$ cat src/rtl/calculator_inv_seq.sv
// Purpose : 8-bit inverse calculator; op=0 subtract (mod 256), op=1 unsigned restoring divide.
// Latency : subtract 1 cycle, divide 9 cycles (accept edge to resp_val).
// Backpres: result held in DONE until resp_val & resp_rdy; req_rdy only in IDLE, so no overlap.
//
// Ports:
//   clk, reset               clock and asynchronous active-high reset
//   req_val / req_rdy        request handshake; req_in0, req_in1, req_op sampled at accept
//   resp_val / resp_rdy      response handshake; resp_result = difference or quotient
//   resp_rem                 remainder output, present only when CALC_REM_EN is defined
//
// Optional feature macro: CALC_REM_EN (adds the resp_rem port and its output register).
module calculator_inv_seq (
  input  logic       clk,
  input  logic       reset,
  input  logic       req_val,
  output logic       req_rdy,
  input  logic [7:0] req_in0,
  input  logic [7:0] req_in1,
  input  logic       req_op,
  output logic       resp_val,
  input  logic       resp_rdy,
`ifdef CALC_REM_EN
  output logic [7:0] resp_rem,
`endif
  output logic [7:0] resp_result
);

  // Subtraction completes on the accept edge itself, so it goes straight
  // from IDLE to DONE and needs no state of its own.
  typedef enum logic [1:0] {
    IDLE = 2'd0,
    DIV  = 2'd1,
    DONE = 2'd2
  } state_t;

  state_t     state_q, state_d;
  logic [2:0] count_q, count_d;
  logic [7:0] dvd_q,   dvd_d;    // dividend, shifted out MSB-first; quotient shifts in at LSB
  logic [7:0] dvs_q,   dvs_d;    // divisor
  logic [7:0] rem_q,   rem_d;    // partial remainder
  logic [7:0] result_q, result_d;
`ifdef CALC_REM_EN
  logic [7:0] rem_out_q, rem_out_d;
`endif

  // One restoring step. Before the shift the partial remainder is always
  // below 128 (it never exceeds the dividend bits consumed so far), so
  // carrying rem_q[7] into a 9-bit compare is equivalent to dropping it.
  logic [8:0] rem_wide;
  logic       step_ge;
  logic [7:0] rem_next;
  logic [7:0] quo_next;

  always_comb begin
    rem_wide = {rem_q, dvd_q[7]};
    step_ge  = (rem_wide >= {1'b0, dvs_q});
    rem_next = step_ge ? (rem_wide[7:0] - dvs_q) : rem_wide[7:0];
    quo_next = {dvd_q[6:0], step_ge};
  end

  always_comb begin
    state_d  = state_q;
    count_d  = count_q;
    dvd_d    = dvd_q;
    dvs_d    = dvs_q;
    rem_d    = rem_q;
    result_d = result_q;
`ifdef CALC_REM_EN
    rem_out_d = rem_out_q;
`endif
    req_rdy  = 1'b0;
    resp_val = 1'b0;

    case (state_q)
      IDLE: begin
        req_rdy = 1'b1;
        if (req_val) begin
          dvd_d   = req_in0;
          dvs_d   = req_in1;
          rem_d   = 8'h00;
          count_d = 3'd0;
          if (req_op) begin
            state_d = DIV;
          end else begin
            result_d = req_in0 - req_in1;
`ifdef CALC_REM_EN
            rem_out_d = 8'h00;
`endif
            state_d  = DONE;
          end
        end
      end

      DIV: begin
        dvd_d   = quo_next;
        rem_d   = rem_next;
        count_d = count_q + 3'd1;
        if (count_q == 3'd7) begin
          result_d = quo_next;
`ifdef CALC_REM_EN
          rem_out_d = rem_next;
`endif
          state_d  = DONE;
        end
      end

      DONE: begin
        resp_val = 1'b1;
        if (resp_rdy) begin
          state_d = IDLE;
        end
      end

      default: begin
        state_d = IDLE;
      end
    endcase
  end

  always_ff @(posedge clk or posedge reset) begin
    if (reset) begin
      state_q  <= IDLE;
      count_q  <= 3'd0;
      dvd_q    <= 8'h00;
      dvs_q    <= 8'h00;
      rem_q    <= 8'h00;
      result_q <= 8'h00;
`ifdef CALC_REM_EN
      rem_out_q <= 8'h00;
`endif
    end else begin
      state_q  <= state_d;
      count_q  <= count_d;
      dvd_q    <= dvd_d;
      dvs_q    <= dvs_d;
      rem_q    <= rem_d;
      result_q <= result_d;
`ifdef CALC_REM_EN
      rem_out_q <= rem_out_d;
`endif
    end
  end

  assign resp_result = result_q;
`ifdef CALC_REM_EN
  assign resp_rem = rem_out_q;
`endif

endmodule
$ cat config.mk
export PLATFORM = ihp-sg13g2
export DESIGN_NAME = calculator_inv_seq
export DESIGN_NICKNAME = d
export VERILOG_FILES = /design/src/rtl/calculator_inv_seq.sv
export SDC_FILE = /design/constraint.sdc
export NUM_CORES = 1
export LEC_CHECK = 0
export BUFFER_PORTS_ARGS = -buffer_cell sg13g2_buf_2
export CAP_MARGIN = 5
export CELL_PAD_IN_SITES_DETAIL_PLACEMENT = 0
export CELL_PAD_IN_SITES_GLOBAL_PLACEMENT = 1
export CORE_MARGIN = 22
export CORE_UTILIZATION = 46
export CTS_CLUSTER_DIAMETER = 40
export DETAILED_ROUTE_END_ITERATION = 6
export PLACE_DENSITY_LB_ADDON = 0.1
export SLEW_MARGIN = 20
export SYNTH_ARGS = -nofsm -noshare
export SYNTH_HDL_FRONTEND = slang
export SYNTH_SLANG_ARGS = --single-unit
$ cat constraint.sdc
create_clock -name clk -period 1.9 [get_ports clk]
set_clock_uncertainty 0.2 [all_clocks]
set_input_delay 0.19 -clock clk [delete_from_list [all_inputs] [get_ports clk]]
set_output_delay 0.19 -clock clk [all_outputs]
set_load 0.01 [all_outputs]
* Yosys cells after proc, flatten, opt, wreduce, memory -nomap -nowiden *
Index checks and enable logic that the tools add are counted.
Widths: inputs -> output; s select.

cells by class
  $add $sub $neg = 3
  order comparisons = 1
  equality and inequality tests = 7
  mux-type cells = 18
  reduce and logical (&&, ||, !) cells = 6

operator list
  kind                 number
  $mux 8               6
  $pmux 8 s2           3
  $sub 8x8->8          2
  $ge 9x8->1           1
  $mux 2               4
  $ne 2x2->1 const B   4
  $pmux 2 s3           1
  $pmux 3 s2           1
  $reduce_and 2->1     2
  $reduce_and 4->1     1
  $add 3x1->3 const B  1
  $eq 3x3->1 const B   1
  $mux 3               1
  $reduce_and 3->1     1
  $eq 2x1->1 const B   1
  $eq 2x2->1 const B   1
  $logic_not 2->1      1
  $mux 1               2
  $reduce_bool 2->1    1

word-level totals
  flip-flop bits (word level) = 37
  input bits = 21
  output and inout port bits = 10
  word-level logic and storage cells = 41

* Logic depth before layout (Yosys ltp) *
  word-level depth = 4
  gate-level depth with buffers = 9
  mapped depth without buffers = 8

* Worst setup path after synthesis *
OpenSTA, ideal clock, no wires.

  kind = reg-to-reg
  start point = register rem_q[0]
  end point = register dvd_q[0]
  setup time = 118 ps
  arrival time = 1,335 ps
  required time = 1,582 ps
  path slack = 247 ps
  cell stages (with the launch flop) = 10
  cells stage by stage = dfrbpq_1 > nand2b_1 > a221oi_1 > a21oi_2 > or3_1 > nand4_1 > nand3_1 > buf_4 > o21ai_1 > mux2_1

between the ends
  cells in the longest elaborated chain, start to end = 2

RTL lines
  what                    RTL line  source
  start, declared         40        logic [7:0] rem_q, rem_d;
  start signal, assigned  136       rem_q <= rem_d;
  $ge 9x8->1              56        step_ge = (rem_wide >= {1'b0, dvs_q});
  $pmux 8 s2              74        case (state_q)
  end signal, assigned    134       dvd_q <= dvd_d;
  end, declared           38        logic [7:0] dvd_q, dvd_d;

Every way passes these cells.
A chain may end at the register's enable or synchronous reset.

* Final worst setup path *
  start point = register rem_q[0]
  end point = register rem_q[4]

between the ends
  cells in the longest elaborated chain, start to end = 3

RTL lines
  what                                       RTL line  source
  $sub 8x8->8 or $ge 9x8->1 (tied branches)  57, 56
  $mux 8 (*)                                 57        rem_next = step_ge ? (rem_wide[7:0] - dvs_q) : rem_wide[7:0];
  $pmux 8 s2 (*)                             74

Every way passes the cells marked *; elsewhere a longest branch is shown, timed or not.

==> impl_metrics.tcl <==
set metrics [dict create \
    outcome "finished clean" \
    synth_comb_area_leader "simple AND/OR/NAND/NOR gates" \
    total_power_mw 3.66 \
    numCtsBuffers 9 \
    drt-pass1-iter-count 4 \
    cp.arrival_ns 1.63 \
    fanout_violations 0 \
    synth_simple_gate_area_frac 0.268 \
    die_w_um 141 \
    fin_ws_ns 0.182 \
    muxShareOfSynthArea 0.0591 \
    r2r_start "rem_q[0]" \
    slew_headroom 0.893 \
    synth_compound_area_frac 0.161 \
    period_minus_slack_ns 1.72 \
    vias_per_cell 6.09 \
    synth-seq-cells 37 \
    drt-initial-drc-count 120 \
    ir_drop_v 0.00646 \
    clock.fmax_ghz 0.582 \
    port_buffers 30 \
    hp-class "in2reg" \
    syn_avg_cell_area_um2 15.0 \
    grt_max_degree 9 \
    setup.worst_path.end "rem_q[4]" \
    tightest_slew_ns 0.267 \
    core_um2 9120 \
    ys.flop_type "dfrbpq_1" \
    syn_nets 307 \
    dpl.hpwl_mm 6.59 \
    yosys_warnings 1 \
    worst_ep_required_time_ns 1.81 \
    holdPathStages 4 \
    r2r-end "rem_q[4]" \
    gp_congestion 0.484 \
    diodes 0 \
    vias 2155 \
    drc 0 \
    layout-drive-gt1-share 0.133 \
    area_delta_synth_final_pct 16.5 \
    synth_top_cell_by_area "dfrbpq_1" \
    timing.setup.tns_ns 0 \
    cts_tree "done" \
    grt_pass1_wl_mm 13.4 \
    ys_types 29 \
    antenna_found_initial 0 \
    ys_seq_area_frac 0.422 \
    synth_xor_xnor_area_share 0.0540 \
    htree_levels 3 \
    wl_per_cell_um 23.7 \
    dieArea_um2 19800 \
    wirelength_mm 8.38 \
    fp-row-count 25 \
    final_hold_viol_count 0 \
    yosysTopAreaCellShare 0.422 \
    grt-ovfl-total 0 \
    ctsLongestPathBuffers 2 \
    regToRegSetupSlack_ns 0.18 \
    grt_pass1_vias 2208 \
    finalNetCount 374 \
    synth_commonest_cells "dfrbpq_1 (37), nand2_1 (30), o21ai_1 (27)" \
    grt_setup_unrepaired "no" \
    syn_area_um2 4300 \
    die_h_um 141 \
    startpoint "rem_q[0]" \
    max_cap_violations 0 \
    dp_slack_ns 0.142 \
    path_max_fanout 7 \
    cts_sinks 37 \
    nWellTaps 0 \
    clk_pin_slew_worst_paths_ns 0.04 \
    synthCells 286 \
    reg2reg_depth 10 \
    synth.most_common_cell "dfrbpq_1" \
    fillers 546 \
    crit_path_start_kind "flop" \
    p_leak_nw 276 \
    ant_nets 0 \
    end_kind "flop" \
    initial_core_util 0.471 \
    setup_viol 0 \
    criticalPathCategory "reg2reg" \
    clk_latency_ns 0.23 \
    synthTopCellsByArea "dfrbpq_1 (42%), mux2_1 (5.9%), o21ai_1 (5.7%)" \
    fin_crit_sh 0.904 \
    slew_violations 0 \
    cts_root_buffer "buf_4" \
    num_io_pins 31 \
    track_usage 0.0602 \
    p_per_area_nw_per_um2 731 \
]
==> cell type report <==
type | count | area (um2) | area share
clock buffer | 9 | 131 | 0.0261
clock inverter | 3 | 16.3 | 0.00326
inverter | 15 | 81.6 | 0.0163
multi-input combinational | 225 | 2330 | 0.465
sequential | 37 | 1810 | 0.362
timing repair buffer | 65 | 635 | 0.127
==> routing by layer <==
layer / GRT usage / part of all wire / routed length, um
Metal2: 0.162 / 0.58 / 4880
Metal3: 0.0884 / 0.41 / 3420
Metal4: 0 / 0.0093 / 78
Metal5: 0 / 0 / 0
==> critical path, stage by stage, from the launching register on <==
cell and delay [ns]:
dfrbpq_1 0.23, nand2b_1 0.10, a221oi_1 0.14, buf_2 0.13
a21oi_2 0.08, or3_1 0.17, nand4_1 0.06, nand3_1 0.10
buf_1 0.15, or4_1 0.20, nand4_1 0.04
==> registers in the layout, indices dropped and copies added (netlist names) <==
register	count
dvd_q	8
rem_q	8
dvs_q	8
resp_result	8
count_q	3
state_q	2
==> cells in the final DEF, fill, tap and decap left out, drive strengths merged, types with 12 or more instances in the layout <==
cell / n
buf: 63
dfrbpq: 37
nand2: 30
o21ai: 27
a21oi: 23
nor2: 20
inv: 18
nand3: 16
mux2: 14
nor2b: 13
nand2b: 12
xnor2: 12
==> per-stage QoR <==
step / cell area, um2 / hold WS, ns / util / std cells
3_5_place_dp: 4680 / 0.0782 / 0.513 / 331
6_report: 5010 / 0.0149 / 0.549 / 354
4_1_cts: 5000 / 0.00453 / 0.549 / 354
5_1_grt: 5010 / 0.00674 / 0.549 / 354
3_3_place_gp: 4680 / 0.0748 / 0.513 / 331
2_1_floorplan: 4300 / 0.0626 / - / 286
==> how the worst min path moves through the flow <==
stage / startpoint / to / slack, ns
after floorplan: dvd_q[3] / dvd_q[3] / 0.06
final: req_op / state_q[0] / 0.01
after global routing: req_op / state_q[0] / 0.007
after CTS: req_op / state_q[0] / 0.005
after global placement: dvd_q[6] / dvd_q[6] / 0.07
after detailed placement: dvd_q[6] / dvd_q[6] / 0.08
==> kinds of logic after synthesis <==
group | after synthesis
xor+xnor | 16
flops | 37
mux | 14
compound gates | 68
buf+inv | 24
simple gates | 127
==> power breakdown <==
group	internal [mW]	switching (mW)
Clock	0.178	0.181
Sequential	1.57	0.224
Combinational	0.704	0.802
==> timing repair <==
item                                   in CTS  in global routing
setup endpoints to repair                   0                  4
hold buffers                               11                  0
resized for setup                           0                  2
setup buffers                               0                  0
endpoints found under the hold margin      11                  0
Note: power is estimated with default switching activity, not from simulation.
